==> src/rtl/kamus_pkg.sv <==
// kamus_pkg: shared types and helpers for the kamus pipeline memory stage.
package kamus_pkg;

    typedef enum logic [5:0] {
        OP_NOP  = 6'd0,
        OP_ADD  = 6'd1,
        OP_SUB  = 6'd2,
        OP_AND  = 6'd3,
        OP_OR   = 6'd4,
        OP_XOR  = 6'd5,
        OP_SLL  = 6'd6,
        OP_SRL  = 6'd7,
        OP_SRA  = 6'd8,
        OP_SLT  = 6'd9,
        OP_SLTU = 6'd10,
        OP_LUI  = 6'd11,
        OP_JAL  = 6'd12,
        OP_JALR = 6'd13,
        OP_LB   = 6'd32,
        OP_LH   = 6'd33,
        OP_LW   = 6'd34,
        OP_LBU  = 6'd35,
        OP_LHU  = 6'd36,
        OP_SB   = 6'd40,
        OP_SH   = 6'd41,
        OP_SW   = 6'd42
    } operation_e;

    typedef enum logic [1:0] {
        BYTE = 2'd0,
        HALF = 2'd1,
        WORD = 2'd2
    } mem_size_e;

    typedef struct packed {
        operation_e  operation;
        logic [4:0]  rd_addr;
        logic        regfile_wr_en;
        logic [1:0]  wb_mux_sel;
        logic        l1d_wr_en;
    } instr_decoded_t;

    localparam logic [3:0] EXC_LOAD_MISALIGN  = 4'd4;
    localparam logic [3:0] EXC_LOAD_FAULT     = 4'd5;
    localparam logic [3:0] EXC_STORE_MISALIGN = 4'd6;
    localparam logic [3:0] EXC_STORE_FAULT    = 4'd7;

    function automatic logic is_mem_op(input operation_e op);
        return op inside {OP_LB, OP_LH, OP_LW, OP_LBU, OP_LHU, OP_SB, OP_SH, OP_SW};
    endfunction

    function automatic logic op_is_store(input operation_e op);
        return op inside {OP_SB, OP_SH, OP_SW};
    endfunction

    function automatic logic op_is_unsigned(input operation_e op);
        return op inside {OP_LBU, OP_LHU};
    endfunction

    function automatic mem_size_e op_size(input operation_e op);
        case (op)
            OP_LB, OP_LBU, OP_SB: op_size = BYTE;
            OP_LH, OP_LHU, OP_SH: op_size = HALF;
            default:              op_size = WORD;
        endcase
    endfunction

    function automatic logic is_misaligned(input mem_size_e size, input logic [1:0] addr_lo);
        case (size)
            HALF:    is_misaligned = addr_lo[0];
            WORD:    is_misaligned = (addr_lo != 2'b00);
            default: is_misaligned = 1'b0;
        endcase
    endfunction

endpackage

==> src/rtl/kamus_lsu_align.sv <==
// kamus_lsu_align: byte-lane steering for stores and extraction/extension
// for loads. Purely combinational.
module kamus_lsu_align
    import kamus_pkg::*;
(
    input  mem_size_e   size,
    input  logic        store,
    input  logic        unsigned_ld,
    input  logic [1:0]  addr_lo,
    input  logic [31:0] store_data,
    input  logic [31:0] rdata,
    output logic [3:0]  be,
    output logic [31:0] wdata,
    output logic [31:0] load_data
);

    logic [7:0]  byte_sel;
    logic [15:0] half_sel;

    assign byte_sel = rdata[{addr_lo, 3'b000} +: 8];
    assign half_sel = rdata[{addr_lo[1], 4'b0000} +: 16];

    // Store lane enables and replicated write data; loads read the full word.
    always_comb begin
        be    = 4'hF;
        wdata = store_data;
        if (store) begin
            case (size)
                BYTE: begin
                    be    = 4'b0001 << addr_lo;
                    wdata = {4{store_data[7:0]}};
                end
                HALF: begin
                    be    = 4'b0011 << {addr_lo[1], 1'b0};
                    wdata = {2{store_data[15:0]}};
                end
                default: begin
                    be    = 4'hF;
                    wdata = store_data;
                end
            endcase
        end
    end

    // Select the addressed byte/half of the response and sign/zero extend it.
    always_comb begin
        load_data = rdata;
        case (size)
            BYTE:    load_data = unsigned_ld ? {24'b0, byte_sel} : {{24{byte_sel[7]}}, byte_sel};
            HALF:    load_data = unsigned_ld ? {16'b0, half_sel} : {{16{half_sel[15]}}, half_sel};
            default: load_data = rdata;
        endcase
    end

endmodule

==> src/rtl/kamus_mem_stage.sv <==
// kamus_mem_stage: memory stage between execute and writeback. Runs L1D
// load/store transactions and registers results/exceptions toward WB.
// Build option KAMUS_MISALIGN_TRAP_EN: misaligned H/W accesses trap from IDLE
// (cause 4/6) instead of being issued with forced word alignment.
//
// state | meaning
// IDLE  | ready; non-memory ops and misalign traps retire directly from here
// REQ   | request driven on L1D, outputs held until grant
// RSP   | granted, waiting for response / store ack
module kamus_mem_stage
    import kamus_pkg::*;
#(
    parameter int BUS_TIMEOUT_CYCLES = 255
) (
    input  logic        clk_i,
    input  logic        rst_i,
    input  logic        valid_i,
    output logic        ready_o,
    input  logic [5:0]  operation_i,
    input  logic [31:0] ex_i,
    input  logic [31:0] rs2_data_i,
    input  logic [4:0]  rd_addr_i,
    input  logic        regfile_wr_en_i,
    input  logic [1:0]  wb_mux_sel_i,
    input  logic        l1d_wr_en_i,
    input  logic [31:0] next_pc_i,
    output logic        dmem_req_o,
    output logic        dmem_we_o,
    output logic [3:0]  dmem_be_o,
    output logic [31:0] dmem_addr_o,
    output logic [31:0] dmem_wdata_o,
    input  logic        dmem_gnt_i,
    input  logic        dmem_rvalid_i,
    input  logic [31:0] dmem_rdata_i,
    input  logic        dmem_err_i,
    output logic        wb_valid_o,
    output logic [4:0]  wb_rd_addr_o,
    output logic        wb_regfile_wr_en_o,
    output logic [1:0]  wb_mux_sel_o,
    output logic [31:0] wb_ex_o,
    output logic [31:0] wb_load_data_o,
    output logic [31:0] wb_next_pc_o,
    output logic        exc_o,
    output logic [3:0]  exc_cause_o,
    output logic [31:0] exc_addr_o
);

    typedef enum logic [1:0] {
        S_IDLE = 2'd0,
        S_REQ  = 2'd1,
        S_RSP  = 2'd2
    } state_e;

    // The counter only ever holds 0 .. BUS_TIMEOUT_CYCLES-1; the fault fires
    // in the last allowed cycle so the request is live for exactly that many.
    localparam bit              TMO_EN   = (BUS_TIMEOUT_CYCLES != 0);
    localparam int              CNT_W    = (BUS_TIMEOUT_CYCLES > 1) ? $clog2(BUS_TIMEOUT_CYCLES) : 1;
    localparam logic [CNT_W-1:0] TMO_LAST = CNT_W'(BUS_TIMEOUT_CYCLES - 1);

    state_e           state, state_nxt;
    instr_decoded_t   ctl_q;
    logic [31:0]      addr_q, rs2_q, next_pc_q;
    logic [CNT_W-1:0] tmo_cnt;
    operation_e       op_in;
    logic             accept, mem_in, trap_in, tmo_hit, st_q;
    logic             done_ok, done_fault;
    logic [3:0]       lane_be;
    logic [31:0]      lane_wdata, lane_load;

    assign op_in   = operation_e'(operation_i);
    assign ready_o = (state == S_IDLE);
    assign accept  = valid_i && ready_o;
    assign mem_in  = is_mem_op(op_in);
    assign st_q    = op_is_store(ctl_q.operation);
    assign tmo_hit = TMO_EN && (state != S_IDLE) && (tmo_cnt == TMO_LAST);

`ifdef KAMUS_MISALIGN_TRAP_EN
    assign trap_in = mem_in && is_misaligned(op_size(op_in), ex_i[1:0]);
`else
    assign trap_in = 1'b0;
`endif

    kamus_lsu_align u_align (
        .size        (op_size(ctl_q.operation)),
        .store       (st_q),
        .unsigned_ld (op_is_unsigned(ctl_q.operation)),
        .addr_lo     (addr_q[1:0]),
        .store_data  (rs2_q),
        .rdata       (dmem_rdata_i),
        .be          (lane_be),
        .wdata       (lane_wdata),
        .load_data   (lane_load)
    );

    // State register.
    always_ff @(posedge clk_i or posedge rst_i) begin
        if (rst_i) state <= S_IDLE;
        else       state <= state_nxt;
    end

    // Next state, bus outputs and completion qualifiers.
    always_comb begin
        state_nxt    = state;
        done_ok      = 1'b0;
        done_fault   = 1'b0;
        dmem_req_o   = 1'b0;
        dmem_we_o    = 1'b0;
        dmem_be_o    = 4'h0;
        dmem_addr_o  = 32'h0;
        dmem_wdata_o = 32'h0;
        case (state)
            S_IDLE: begin
                if (accept && mem_in && !trap_in) state_nxt = S_REQ;
            end
            S_REQ: begin
                dmem_req_o   = 1'b1;
                dmem_we_o    = ctl_q.l1d_wr_en;
                dmem_be_o    = lane_be;
                dmem_addr_o  = {addr_q[31:2], 2'b00};
                dmem_wdata_o = lane_wdata;
                if (tmo_hit) begin
                    state_nxt  = S_IDLE;
                    done_fault = 1'b1;
                end else if (dmem_gnt_i) begin
                    state_nxt = S_RSP;
                end
            end
            S_RSP: begin
                if (dmem_rvalid_i) begin
                    state_nxt  = S_IDLE;
                    done_fault = dmem_err_i;
                    done_ok    = !dmem_err_i;
                end else if (tmo_hit) begin
                    state_nxt  = S_IDLE;
                    done_fault = 1'b1;
                end
            end
            default: state_nxt = S_IDLE;
        endcase
    end

    // Bus timeout counter, running only while an access is outstanding.
    always_ff @(posedge clk_i or posedge rst_i) begin
        if (rst_i)                                      tmo_cnt <= '0;
        else if (state == S_IDLE || state_nxt == S_IDLE) tmo_cnt <= '0;
        else if (TMO_EN)                                tmo_cnt <= tmo_cnt + CNT_W'(1);
    end

    // Latch the memory op and its control fields on accept.
    always_ff @(posedge clk_i or posedge rst_i) begin
        if (rst_i) begin
            ctl_q     <= '0;
            addr_q    <= 32'h0;
            rs2_q     <= 32'h0;
            next_pc_q <= 32'h0;
        end else if (accept && mem_in && !trap_in) begin
            ctl_q     <= '{operation: op_in, rd_addr: rd_addr_i, regfile_wr_en: regfile_wr_en_i,
                           wb_mux_sel: wb_mux_sel_i, l1d_wr_en: l1d_wr_en_i};
            addr_q    <= ex_i;
            rs2_q     <= rs2_data_i;
            next_pc_q <= next_pc_i;
        end
    end

    // Writeback registers: immediate retire from IDLE, or access completion.
    always_ff @(posedge clk_i or posedge rst_i) begin
        if (rst_i) begin
            wb_valid_o         <= 1'b0;
            wb_rd_addr_o       <= 5'h0;
            wb_regfile_wr_en_o <= 1'b0;
            wb_mux_sel_o       <= 2'h0;
            wb_ex_o            <= 32'h0;
            wb_load_data_o     <= 32'h0;
            wb_next_pc_o       <= 32'h0;
            exc_o              <= 1'b0;
            exc_cause_o        <= 4'h0;
            exc_addr_o         <= 32'h0;
        end else begin
            wb_valid_o <= 1'b0;
            exc_o      <= 1'b0;
            if (accept && (!mem_in || trap_in)) begin
                wb_valid_o         <= 1'b1;
                wb_rd_addr_o       <= rd_addr_i;
                wb_regfile_wr_en_o <= regfile_wr_en_i && !trap_in;
                wb_mux_sel_o       <= wb_mux_sel_i;
                wb_ex_o            <= ex_i;
                wb_load_data_o     <= 32'h0;
                wb_next_pc_o       <= next_pc_i;
                exc_o              <= trap_in;
                exc_cause_o        <= !trap_in ? 4'h0 :
                                      op_is_store(op_in) ? EXC_STORE_MISALIGN : EXC_LOAD_MISALIGN;
                exc_addr_o         <= trap_in ? ex_i : 32'h0;
            end else if (done_ok || done_fault) begin
                wb_valid_o         <= 1'b1;
                wb_rd_addr_o       <= ctl_q.rd_addr;
                wb_regfile_wr_en_o <= ctl_q.regfile_wr_en && !done_fault;
                wb_mux_sel_o       <= ctl_q.wb_mux_sel;
                wb_ex_o            <= addr_q;
                wb_load_data_o     <= (st_q || done_fault) ? 32'h0 : lane_load;
                wb_next_pc_o       <= next_pc_q;
                exc_o              <= done_fault;
                exc_cause_o        <= !done_fault ? 4'h0 : st_q ? EXC_STORE_FAULT : EXC_LOAD_FAULT;
                exc_addr_o         <= done_fault ? addr_q : 32'h0;
            end
        end
    end

endmodule
==> config.mk <==
export PLATFORM = ihp-sg13g2
export DESIGN_NAME = kamus_mem_stage
export DESIGN_NICKNAME = d
export VERILOG_FILES = /design/src/rtl/kamus_pkg.sv /design/src/rtl/kamus_lsu_align.sv /design/src/rtl/kamus_mem_stage.sv
export SDC_FILE = /design/constraint.sdc
export NUM_CORES = 1
export LEC_CHECK = 0
export BUFFER_PORTS_ARGS = -buffer_cell sg13g2_buf_1
export CORE_MARGIN = 20
export CORE_UTILIZATION = 40
export CTS_BUF_LIST = sg13g2_buf_16
export DETAILED_ROUTE_END_ITERATION = 10
export GPL_TIMING_DRIVEN = 0
export SYNTH_ARGS = -nofsm -noshare
export SYNTH_HDL_FRONTEND = slang
export SYNTH_SLANG_ARGS = --single-unit
==> constraint.sdc <==
create_clock -name clk_i -period 5.9 [get_ports clk_i]
set_input_delay 0.295 -clock clk_i [delete_from_list [all_inputs] [get_ports clk_i]]
set_output_delay 0.295 -clock clk_i [all_outputs]
set_load 0.005 [all_outputs]
=== Yosys cells after proc, flatten, opt, wreduce, memory -nomap -nowiden ===
Cells that the tools add are included.

* Shift-type cells: 4
* Muxes and demuxes: 49
* Reduce and logical (&&, ||, !) cells: 21
* Add/subtract/negate cells: 1
* Equal/unequal tests: 19

{| class="wikitable"
|+ Operators with widths
! kind !! number
|-
| $mux 32 || 15
|-
| $pmux 32 s2 || 2
|-
| $eq 6x6->1 const B || 15
|-
| $shiftx 32x6->16 || 1
|-
| $shiftx 32x6->8 || 1
|-
| $mux 2 || 8
|-
| $mux 4 || 4
|-
| $mux 1 || 12
|-
| $mux 5 || 2
|-
| $add 8x1->8 const B || 1
|-
| $eq 8x8->1 const B || 1
|-
| $mux 8 || 1
|-
| $pmux 4 s2 || 1
|-
| $reduce_bool 8->1 || 1
|-
| $logic_not 2->1 || 3
|-
| $pmux 2 s3 || 1
|-
| $reduce_bool 2->1 || 3
|-
| $reduce_or 3->1 || 2
|-
| $logic_and 1x1->1 || 5
|-
| $eq 2x1->1 const B || 2
|-
| $pmux 2 s2 || 1
|-
| $shl 1x2->4 const A || 1
|-
| $shl 2x2->4 const A || 1
|-
| $logic_not 1->1 || 3
|-
| other kinds (5) || 7
|}

* Bits in registers: 263
* Word-level logic and storage cells: 114
* Input port bits: 149
* Output and inout port bits: 213

=== Longest topological paths before layout ===
Gate-level depths: netlist (run 1).

* Depth after elaboration: 9
* Gate-level depth with buffers: 10
* Mapped depth without buffers: 6

=== By module ===
A second synthesis (run 1) with hierarchy kept.

* Cells, all modules: 1338
* Area, all modules: 24233.4 um^2

{| class="wikitable"
|+ By module, submodules not included
! module !! seq. area each (um^2) !! cells each !! times used !! area an instance (um^2)
|-
| kamus_mem_stage || 12786.1 || 1146 || 1 || 22325.2
|-
| kamus_lsu_align || 0.0 || 192 || 1 || 1908.2
|}

=== Worst setup path before layout (run 1) ===
No wires, ideal clock.

* Path type: reg-to-output
* Start: register ctl_q[13] (netlist name)
* End: output port dmem_wdata_o[24]
* Path slack: 4563 ps
* Data arrival time: 1042 ps
* Path buffers: 2
* Data required time: 5605 ps
* Stages on the path, launching flop included: 7
* Cells stage by stage: dfrbpq_1 -> nand2b_2 -> buf_8 -> nor4_2 -> buf_8 -> nand2_2 -> o21ai_1

* Word-level cells in the longest chain between the ends: 7
* Elaborated cells between the ends (all ways): 16
* Those cells by class: eq/ne (8); mux (4); reduce/logical (4)

{| class="wikitable"
|+ Ends and longest elaborated chain
! what !! RTL line !! source
|-
| start: declaration || kamus_mem_stage.sv:61 || <nowiki>instr_decoded_t ctl_q;</nowiki>
|-
| start signal: assignment || kamus_mem_stage.sv:157 || <nowiki>ctl_q <= '{operation: op_in, rd_addr: rd_addr_i, regfile_wr_en: regfile_wr_en_i,</nowiki>
|-
| $eq 6x6->1 (on tied branches) || kamus_pkg.sv:53, kamus_pkg.sv:61 ||
|-
| $reduce_or 3->1 || kamus_pkg.sv:61 || <nowiki>case (op)</nowiki>
|-
| $pmux 2 s2 || kamus_pkg.sv:61 ||
|-
| $eq 2x1->1 or $logic_not 2->1 (tied branches) || kamus_lsu_align.sv:28 || <nowiki>case (size)</nowiki>
|-
| $pmux 32 s2 || kamus_lsu_align.sv:28 ||
|-
| $mux 32 * || kamus_lsu_align.sv:27 || <nowiki>if (store) begin</nowiki>
|-
| $mux 32 * || kamus_mem_stage.sv:111 || <nowiki>case (state)</nowiki>
|-
| end: declaration || kamus_mem_stage.sv:31 || <nowiki>output logic [31:0] dmem_wdata_o,</nowiki>
|}

Mark *: on every way between the ends. The rest lies on a longest branch, timed or not.

=== Worst setup path in the final report (run 1) ===
* Start: register ctl_q[13] (netlist name)
* End: output port dmem_wdata_o[28]

The elaborated chain is that of the path after synthesis.

==> results of run 1 <==
==> per-stage QoR <==
step	power, mW	hold slack (ns)	instances	utilization
floorplan	3.42	0.265	1221	-
global placement	3.72	0.275	1579	0.454
detailed placement	3.72	0.277	1706	0.470
CTS	5.50	0.170	1756	0.511
global route	5.66	0.173	1756	0.511
finish	5.48	0.207	1756	0.511
==> flip-flops by register name, summed over array words and instances, names as in the netlist, 5 cells and up <==
register / count
tmo_cnt: 8
wb_ex_o: 32
next_pc_q: 32
wb_load_data_o: 32
exc_addr_o: 32
rs2_q: 32
addr_q: 32
wb_rd_addr_o: 5
wb_next_pc_o: 32
ctl_q: 15
==> power breakdown <==
| group | switching, mW | internal (mW) | total [mW] |
|---|---|---|---|
| registers | 0.151 | 2.84 | 2.99 |
| clock network | 0.567 | 1.21 | 1.78 |
| logic | 0.379 | 0.338 | 0.717 |
==> path summary, 6_finish.rpt <==
kind | from | to | slack (ns)
worst min register to register | ctl_q[13] | ctl_q[13] | 0.28
worst min-delay path | operation_i[0] | ctl_q[9] | 0.21
worst max register to register | state[1] | wb_load_data_o[2] | 3.75
worst max-delay path | ctl_q[13] | dmem_wdata_o[28] | 3.59
max in group asynchronous | rst_i | addr_q[31] | 4.38
min in group asynchronous | rst_i | wb_next_pc_o[24] | 0.57
==> cell usage in the layout (no fill, tap or decap), types with 9 or more instances in the layout <==
| master | instances |
|---|---|
| sg13g2_a21oi_1 | 94 |
| sg13g2_a22oi_1 | 89 |
| sg13g2_and2_1 | 43 |
| sg13g2_buf_1 | 522 |
| sg13g2_buf_16 | 50 |
| sg13g2_buf_2 | 27 |
| sg13g2_buf_4 | 12 |
| sg13g2_buf_8 | 24 |
| sg13g2_dfrbpq_1 | 261 |
| sg13g2_inv_1 | 111 |
| sg13g2_mux2_1 | 115 |
| sg13g2_nand2_1 | 162 |
| sg13g2_nand2b_1 | 9 |
| sg13g2_nand3_1 | 84 |
| sg13g2_nand3b_1 | 10 |
| sg13g2_nand4_1 | 18 |
| sg13g2_nor2_1 | 19 |
| sg13g2_o21ai_1 | 55 |
==> layout make-up <==
cell class | instances | area [µm²]
flip-flops and latches | 261 | 12800
repair buffers | 485 | 3520
clock inverters | 1 | 10.9
multi-input cells | 744 | 7900
tie cells | 3 | 21.8
fillers | 3131 | 27200
inverters | 112 | 611
clock buffers | 49 | 2220
plain buffers | 101 | 1300
==> cells by family (layout without fill, tap and decap cells) <==
logic type	count (synthesis)	count (layout)	share of synthesized area
xor gates and xnor gates	7	7	0.00450
muxes	116	116	0.0940
AOI/OAI and AO/OA	250	250	0.110
other	1	3	0.000321
buffers and inverters	213	748	0.0845
DFF	261	261	0.566
and+or+nand+nor	371	371	0.141
==> worst reg2reg max path, stage delays in order (launching register included) <==
cell,delay (ns)
sg13g2_dfrbpq_1,0.19
sg13g2_nand2b_1,0.08
sg13g2_buf_2,0.11
sg13g2_inv_2,0.12
sg13g2_nor2_1,0.11
sg13g2_a21o_1,0.09
sg13g2_buf_4,0.14
sg13g2_buf_16,0.09
sg13g2_buf_1,0.34
sg13g2_buf_8,0.19
sg13g2_buf_1,0.33
sg13g2_nand3_1,0.17
sg13g2_nand4_1,0.07
==> layer usage <==
metal | GRT usage | wire [µm] | up-vias
Metal4 | 0.00151 | 1650 | 0
Metal3 | 0.174 | 29500 | 204
Metal1 | - | - | 5432
Metal5 | 0 | 0 | -
Metal2 | 0.254 | 32000 | 5238
==> results.json, run 1 <==
{
  "postCtsSetupBuffers": 0,
  "hold-path-cell-count": 3,
  "n_antenna_cell": 0,
  "drt-total-wl_um": 63100,
  "post_detailed_route_wirelength_per_cell_um": 35.9,
  "post_cts_resize_count": 0,
  "max_cap_viol_count": 0,
  "seq_area_frac_synth": 0.566,
  "num_vias": 10874,
  "worst-setup-path-type": "reg -> out",
  "initial_utilization": 0.407,
  "run_status": "complete, no violations",
  "fmax_mhz": 433,
  "final.setup.worst_slack_ns": 3.59,
  "worstPathRequired_ns": 5.61,
  "wire_length_of_the_first_global_routing_pass_um": 91500,
  "drtPass1Iterations": 4,
  "buffer_ports.inserted": 358,
  "fin_area_mm2": 0.0284,
  "delay_of_the_slowest_cell_on_the_worst_path_ns": 0.42,
  "first_iter_violations": 589,
  "finalSetupViolations": 0,
  "most_instantiated_library_cell_after_synthesis": "sg13g2_dfrbpq_1",
  "min_path_type": "in -> reg",
  "antenna_found_initial": 0,
  "max-vdd-ir-drop_mv": 5.06,
  "synth.largest_area_cell": "sg13g2_dfrbpq_1",
  "timing.slew.headroom": 0.818,
  "p_per_area_mw_per_mm2": 193,
  "worst-path-stages": 9,
  "synthesis.instances": 1219,
  "timing_max_transition_violations_final": 0,
  "skew_ns": 0.00584,
  "core_area_mm2": 0.0556,
  "pins_over_their_fanout_limit": 0,
  "ys_warn_count": 1,
  "final.period_utilization": 0.392,
  "layout-drive-gt1-share": 0.0735,
  "fin_nets": 1899,
  "end_kind": "primary output",
  "global_route.overflow_total": 0,
  "startpoint_class_of_the_critical_path": "flop",
  "cts_h_tree_lvls": 3,
  "die-height_um": 278,
  "most_frequent_cp_cell": "sg13g2_buf_1",
  "clkLatencyLatePin_ns": 0.26,
  "fp.dieW_um": 278,
  "leakage_nw": 1890,
  "die_area_mm2": 0.0771,
  "reg2reg_depth": 12,
  "syn-mean-instance-area_um2": 18.5,
  "synth_top_area_frac": 0.566,
  "largest_net_degree_at_the_start_of_global_routing": 9,
  "cts_num_sinks": 261,
  "total_cts_buffers": 42,
  "critical_path.cell_chain": "nand2b_2 > buf_8 > buf_1 > nor4_2 > buf_8 > buf_1 > nand2_2 > o21ai_1 > buf_1",
  "synth_cell_types": 38,
  "core.rowCount": 62,
  "max-clock-path-buffers": 3,
  "num_tap_cells": 0,
  "tightest_slew_ns": 0.457,
  "final_antenna_net_count": 0,
  "cts_root_buffer": "sg13g2_buf_16",
  "holdBufCountCts": 0,
  "num_io_pins": 362,
  "hpwlAfterDp_um": 51700,
  "timing.critical_path.fanout_max": 8,
  "setup_repair_after_global_routing_missed_its_margin": "no",
  "min_period_ns": 2.31,
  "grtUsageTotal": 0.105,
  "fin_setup_tns_ns": 0,
  "synth.top_cells.by_count": "261 x sg13g2_dfrbpq_1, 162 x sg13g2_nand2_1, 115 x sg13g2_mux2_1, 111 x sg13g2_inv_1, 94 x sg13g2_a21oi_1",
  "critical_path.slowest_cell": "sg13g2_nor4_2",
  "synth_ff_type": "sg13g2_dfrbpq_1",
  "cts_tree": "built",
  "postSynthRegisterBits": 261,
  "layout-area-overhead-vs-synth_pct": 25.5,
  "cts.clk_slew.worst_paths_ns": 0.02,
  "post_synth_instance_area_mm2": 0.0226,
  "cp.arrival_ns": 2.02,
  "critical_path.top_delay_family": "simple AND/OR/NAND/NOR gates",
  "synth_top_cells_by_area": "sg13g2_dfrbpq_1 57%, sg13g2_mux2_1 9.2%, sg13g2_nand2_1 5.2%",
  "placed_area_mm2": 0.0261,
  "gp_congestion": 0.580,
  "total_count_of_hold_check_failures_in_the_final_report": 0,
  "dp_slack_ns": 3.68,
  "grt_pass1_vias": 11450,
  "worst-path-buf-inv": 5,
  "detail_route.drc_violations": 0,
  "viasPerCell": 6.19
}
Note: power is estimated with default switching activity, not from simulation.
==> run 2, diff against run 1 <==
--- a/config.mk
+++ b/config.mk
@@ -11,6 +11,7 @@
 export CTS_BUF_LIST = sg13g2_buf_16
 export DETAILED_ROUTE_END_ITERATION = 10
 export GPL_TIMING_DRIVEN = 0
+export PLACE_DENSITY = 0.66
 export SYNTH_ARGS = -nofsm -noshare
 export SYNTH_HDL_FRONTEND = slang
 export SYNTH_SLANG_ARGS = --single-unit
==> constraint.sdc (replaced) <==
create_clock -name clk_i -period 2 [get_ports clk_i]
set_input_delay 0.1 -clock clk_i [delete_from_list [all_inputs] [get_ports clk_i]]
set_output_delay 0.1 -clock clk_i [all_outputs]
set_load 0.005 [all_outputs]
==> run 2 against run 1 <==
  * Setup slack worse by 3.5 ns
  * Register-to-register slack worse by 3.6 ns
  * Clock skew is 0.0039 ns higher
  * Power grew to 3.0 times the previous value
  * Sequential power grew to 3.0 times the previous value
  * Global-route usage is 0.33 points higher
  * Cell count is 4.8% higher
  * Combinational power grew to 3.2 times the previous value
  * Clock power grew to 3.0 times the previous value
  * First-iteration DRC count is 20% higher
  * Via count is 5.0% higher
  * Critical path depth is 3 higher
==> results.json, run 2 (synthesis results as in run 1) <==
{
  "run_status": "complete, no violations",
  "post_detailed_route_wirelength_per_cell_um": 35.3,
  "metal4_length_um": 2340,
  "end_kind": "primary output",
  "reg2reg_depth": 8,
  "final_util": 0.535,
  "buffer_ports.inserted": 358,
  "final.setup.worst_slack_ns": 0.117,
  "fin_nets": 1983,
  "max-vdd-ir-drop_mv": 16.0,
  "die-height_um": 278,
  "finalSetupViolations": 0,
  "drt-total-wl_um": 64900,
  "routed_length_on_metal3_um": 30000,
  "timing.critical_path.to": "dmem_be_o[1]",
  "cts_h_tree_lvls": 3,
  "cp.arrival_ns": 1.78,
  "reg2reg_from": "state[0]",
  "metal2_length_um": 32600,
  "layout-area-overhead-vs-synth_pct": 31.6,
  "pins_over_their_fanout_limit": 0,
  "num_io_pins": 362,
  "viasPerCell": 6.20,
  "fin_area_mm2": 0.0297,
  "dp_slack_ns": -0.194,
  "initial_utilization": 0.407,
  "total_count_of_hold_check_failures_in_the_final_report": 0,
  "place_inst": 1708,
  "placed_area_mm2": 0.0262,
  "core_area_mm2": 0.0556,
  "crit_path_start": "ctl_q[9]",
  "hpwlAfterDp_um": 51800,
  "fp.dieW_um": 278,
  "timing.critical_path.fanout_max": 8,
  "final.hold.worst_slack_ns": 0.0290,
  "finalNonFillerCells": 1840,
  "grtUsageTotal": 0.109,
  "leakage_nw": 1840,
  "layout-drive-gt1-share": 0.0772,
  "setup_repair_after_global_routing_missed_its_margin": "no",
  "r2r_end": "next_pc_q[3]",
  "grt_pass1_vias": 12012,
  "fin_setup_tns_ns": 0,
  "wire_length_of_the_first_global_routing_pass_um": 95000,
  "mostFrequentLayoutCells": "517 x sg13g2_buf_1, 261 x sg13g2_dfrbpq_1, 162 x sg13g2_nand2_1",
  "filler_cells_inserted": 2984,
  "total_cts_buffers": 42,
  "holdCritStartpoint": "wb_mux_sel_i[1]",
  "total_power_mw": 16.4,
  "minimum_setup_slack_among_reg_to_reg_paths_ns": 0.18,
  "worst-setup-path-type": "reg -> out",
  "first_iter_violations": 708,
  "fmax_mhz": 531,
  "final.period_utilization": 0.941,
  "largest_net_degree_at_the_start_of_global_routing": 9,
  "clkLatencyLatePin_ns": 0.27,
  "timing.slew.headroom": 0.823,
  "startpoint_class_of_the_critical_path": "flop",
  "die_area_mm2": 0.0771,
  "gp_congestion": 0.591,
  "antenna_found_initial": 0,
  "core.rowCount": 62,
  "max_cap_viol_count": 0,
  "cts_tree": "built",
  "most_common_library_cell_in_the_layout_ignoring_fill_and_taps": "sg13g2_buf_1",
  "skew_ns": 0.00971,
  "min_path_type": "in -> reg",
  "num_vias": 11416,
  "cts.clk_slew.worst_paths_ns": 0.03,
  "n_antenna_cell": 0,
  "cts_root_buffer": "sg13g2_buf_16",
  "max-clock-path-buffers": 3,
  "worstPathRequired_ns": 1.90,
  "global_route.overflow_total": 0,
  "p_per_area_mw_per_mm2": 550,
  "final_antenna_net_count": 0,
  "num_tap_cells": 0,
  "drtPass1Iterations": 5,
  "detail_route.drc_violations": 0,
  "min_period_ns": 1.88,
  "cts_num_sinks": 261,
  "timing_max_transition_violations_final": 0,
  "tightest_slew_ns": 0.445
}
==> run 2: cell count changes in the layout (fill, tap and decap cells not counted) <==
cell                  previous run  this run
sg13g2_a21oi_1                  94        93
sg13g2_a21oi_2                   6         7
sg13g2_buf_1                   522       517
sg13g2_buf_2                    27        34
sg13g2_buf_4                    12        14
sg13g2_dlygate4sd3_1             0        80
sg13g2_inv_1                   111       110
sg13g2_inv_4                     1         2
sg13g2_mux2_1                  115       114
sg13g2_mux2_2                    0         1
sg13g2_nor2_1                   19        18
sg13g2_nor2_2                    1         2
==> run 2: how the worst min path moves through the flow <==
stage	to	slack (ns)	depth (start not counted)
finish	wb_mux_sel_o[1]	0.03	3
global route	rs2_q[17]	0.004	2
CTS	wb_mux_sel_o[1]	0.0002	3
detailed placement	ctl_q[13]	0.28	1
global placement	wb_regfile_wr_en_o	0.27	3
floorplan	addr_q[1]	0.20	2
==> run 2: metal layers <==
| layer | up-vias | part of all wire | track usage |
|---|---|---|---|
| Metal1 | 5619 | - | - |
| Metal3 | 334 | 0.46 | 0.178 |
| Metal2 | 5461 | 0.50 | 0.263 |
| Metal5 | - | 0.00023 | 0 |
| Metal4 | 2 | 0.036 | 0.00297 |
==> run 2: where the power goes <==
| part | switching (mW) | total (mW) | internal [mW] |
|---|---|---|---|
| sequential | 0.457 | 8.83 | 8.37 |
| combinational | 1.16 | 2.26 | 1.10 |
| clock | 1.72 | 5.29 | 3.57 |
| total | 3.34 | 16.4 | 13.0 |
==> run 2: cell type report <==
| type | instances | area [µm²] | area share |
|---|---|---|---|
| buffer | 101 | 1300 | 0.0437 |
| timing repair buffer | 569 | 4880 | 0.164 |
| clock buffer | 49 | 2220 | 0.0747 |
| multi-input combinational | 744 | 7910 | 0.266 |
| sequential | 261 | 12800 | 0.430 |
| clock inverter | 1 | 10.9 | 0.000366 |
| inverter | 112 | 617 | 0.0207 |
| tie | 3 | 21.8 | 0.000732 |
==> run 2: worst max-delay path: stages, from the launching register on <==
cell and delay [ns]:
sg13g2_dfrbpq_1 0.17, sg13g2_buf_4 0.07, sg13g2_buf_2 0.11, sg13g2_inv_1 0.10, sg13g2_mux2_2 0.22, sg13g2_nor2_1 0.07
sg13g2_buf_2 0.10, sg13g2_buf_4 0.12, sg13g2_buf_4 0.11, sg13g2_buf_2 0.13, sg13g2_o21ai_1 0.09, sg13g2_a21oi_2 0.12
sg13g2_buf_1 0.11
==> run 2: what timing repair did <==
action | 4_1_cts | 5_1_grt
hold buffers | 80 | 0
hold endpoints to repair | 87 | 0
pin swaps | 1 | 0
setup buffers | 1 | 1
setup endpoints to repair | 27 | 66
resized for setup | 5 | 9
==> run 3, diff against run 2 <==
--- a/config.mk
+++ b/config.mk
@@ -6,12 +6,14 @@
 export NUM_CORES = 1
 export LEC_CHECK = 0
 export BUFFER_PORTS_ARGS = -buffer_cell sg13g2_buf_1
+export CELL_PAD_IN_SITES_DETAIL_PLACEMENT = 1
+export CELL_PAD_IN_SITES_GLOBAL_PLACEMENT = 2
 export CORE_MARGIN = 20
-export CORE_UTILIZATION = 40
+export CORE_UTILIZATION = 32
 export CTS_BUF_LIST = sg13g2_buf_16
 export DETAILED_ROUTE_END_ITERATION = 10
 export GPL_TIMING_DRIVEN = 0
-export PLACE_DENSITY = 0.66
+export PLACE_DENSITY_LB_ADDON = 0.1
 export SYNTH_ARGS = -nofsm -noshare
 export SYNTH_HDL_FRONTEND = slang
 export SYNTH_SLANG_ARGS = --single-unit
==> run 3 against run 2 <==
  * Clock power grew 1%
  * Sequential cell count is the same
  * Routed wire length increased by 9.6%
  * Hold slack gained 0.0079 ns
  * Sequential share of layout area shrank 0.43 points
  * Critical path type unchanged
  * Critical endpoint is now dmem_wdata_o[29]
  * Highest routed layer is now Metal4
==> results.json, run 3 (synthesis results as in run 1) <==
{
  "max_cap_viol_count": 0,
  "worst-setup-path-type": "reg -> out",
  "power_switching_share": 0.208,
  "post_detailed_route_wirelength_per_cell_um": 38.3,
  "dp_slack_ns": -0.195,
  "global_route.overflow_total": 0,
  "crit_path_start": "ctl_q[13]",
  "finalSetupViolations": 0,
  "cts_root_buffer": "sg13g2_buf_16",
  "cp.arrival_ns": 1.75,
  "drtPass1Iterations": 4,
  "startpoint_class_of_the_critical_path": "flop",
  "layout-area-overhead-vs-synth_pct": 32.9,
  "leakage_nw": 2510,
  "cts_tree": "built",
  "hpwlAfterDp_um": 57100,
  "run_status": "complete, no violations",
  "timing.critical_path.to": "dmem_wdata_o[29]",
  "layout-drive-gt1-share": 0.0807,
  "minimum_setup_slack_among_reg_to_reg_paths_ns": 0.15,
  "largest_net_degree_at_the_start_of_global_routing": 9,
  "final.setup.worst_slack_ns": 0.146,
  "gp_congestion": 0.547,
  "grtUsageTotal": 0.0985,
  "min_path_type": "in -> reg",
  "timing_max_transition_violations_final": 0,
  "initial_utilization": 0.326,
  "fin_nets": 2001,
  "detail_route.drc_violations": 0,
  "die-height_um": 306,
  "final_antenna_net_count": 0,
  "drt-total-wl_um": 71100,
  "filler_cells_inserted": 4686,
  "clock_power_share": 0.325,
  "wire_length_of_the_first_global_routing_pass_um": 103000,
  "timing.slew.headroom": 0.832,
  "buffer_ports.inserted": 358,
  "mostFrequentLayoutCells": "507 x sg13g2_buf_1, 261 x sg13g2_dfrbpq_1, 162 x sg13g2_nand2_1",
  "p_per_area_mw_per_mm2": 548,
  "reg2reg_depth": 11,
  "fp.dieW_um": 306,
  "die_area_mm2": 0.0935,
  "tightest_slew_ns": 0.422,
  "p_int_mw": 13.1,
  "r2r_end": "wb_next_pc_o[17]",
  "cts_h_tree_lvls": 3,
  "core_area_mm2": 0.0692,
  "clkLatencyLatePin_ns": 0.27,
  "p_seq_frac": 0.535,
  "num_tap_cells": 0,
  "cts.clk_slew.worst_paths_ns": 0.03,
  "fmax_mhz": 539,
  "power_switching_mw": 3.42,
  "min_period_ns": 1.85,
  "core.rowCount": 69,
  "final.period_utilization": 0.927,
  "max-clock-path-buffers": 3,
  "total_cts_buffers": 42,
  "pins_over_their_fanout_limit": 0,
  "max-vdd-ir-drop_mv": 14.1,
  "grt_pass1_vias": 12306,
  "skew_ns": 0.0107,
  "final_util": 0.434,
  "cts_num_sinks": 261,
  "most_common_library_cell_in_the_layout_ignoring_fill_and_taps": "sg13g2_buf_1",
  "viasPerCell": 5.94,
  "n_antenna_cell": 0,
  "timing.critical_path.fanout_max": 8,
  "final.hold.worst_slack_ns": 0.0370,
  "end_kind": "primary output",
  "antenna_found_initial": 0,
  "num_io_pins": 362,
  "total_count_of_hold_check_failures_in_the_final_report": 0,
  "num_vias": 11032,
  "first_iter_violations": 446,
  "combinationalPowerShare": 0.140,
  "worstPathRequired_ns": 1.90,
  "reg2reg_from": "tmo_cnt[1]"
}
## run 3: what timing repair did
item / CTS / global route
endpoints found under the setup margin: 65 / 77
setup buffers: 3 / 1
hold buffers: 98 / 0
endpoints found under the hold margin: 124 / 0
pin swaps: 1 / 0
gates resized for setup: 5 / 15
## run 3: routing by layer
metal,vias to the layer above,track usage,routed length [µm]
Metal4,0,0,730
Metal2,5296,0.238,37400
Metal3,87,0.164,33000
Metal5,-,0,0
Metal1,5649,-,-
## run 3: layout make-up
cell class,count,area [µm²],share of cell area
repair buffers,587,5190,0.173
flip-flops and latches,261,12800,0.426
clock inverters,1,10.9,0.000362
inverters,112,617,0.0205
plain buffers,101,1300,0.0432
clock buffers,49,2220,0.0740
multi-input cells,744,7900,0.263
tie cells,3,21.8,0.000725
## run 3: worst max-delay path: stages (launching register included)
cell,delay [ns]
sg13g2_dfrbpq_1,0.18
sg13g2_nand2b_2,0.11
sg13g2_buf_8,0.08
sg13g2_buf_2,0.12
sg13g2_nor2_2,0.10
sg13g2_and2_1,0.15
sg13g2_buf_2,0.14
sg13g2_buf_2,0.11
sg13g2_buf_2,0.14
sg13g2_a22oi_1,0.12
sg13g2_o21ai_1,0.11
sg13g2_buf_1,0.11
## run 3: worst min path at each step
| stage | from | endpoint | slack (ns) | cells past startpoint |
|---|---|---|---|---|
| after floorplan | ex_i[1] | addr_q[1] | 0.20 | 2 |
| after global placement | regfile_wr_en_i | wb_regfile_wr_en_o | 0.27 | 3 |
| after detailed placement | ctl_q[13] | ctl_q[13] | 0.28 | 1 |
| after CTS | ex_i[28] | wb_ex_o[28] | 0.0000009 | 3 |
| after global routing | next_pc_i[5] | wb_next_pc_o[5] | 0.005 | 3 |
| final | next_pc_i[5] | wb_next_pc_o[5] | 0.04 | 3 |
## run 3: power groups by stage
stage	Combinational (mW)	Sequential, mW	Clock [mW]
after global routing	2.56	8.92	5.57
after CTS	2.35	8.83	5.38
after global placement	2.06	8.89	0
after floorplan	1.26	8.74	0
final	2.31	8.82	5.35
after detailed placement	2.20	8.88	0
## run 3: stage by stage
stage	instances	total power, mW	TNS (ns)	cell area [µm²]
6_report	1858	16.5	0	30000
5_1_grt	1858	17.1	-0.00363	30000
4_1_cts	1857	16.6	0	30000
3_5_place_dp	1706	11.1	-7.27	26100
3_3_place_gp	1579	11.0	-38.24	25200
2_1_floorplan	1221	9.99	0	22600
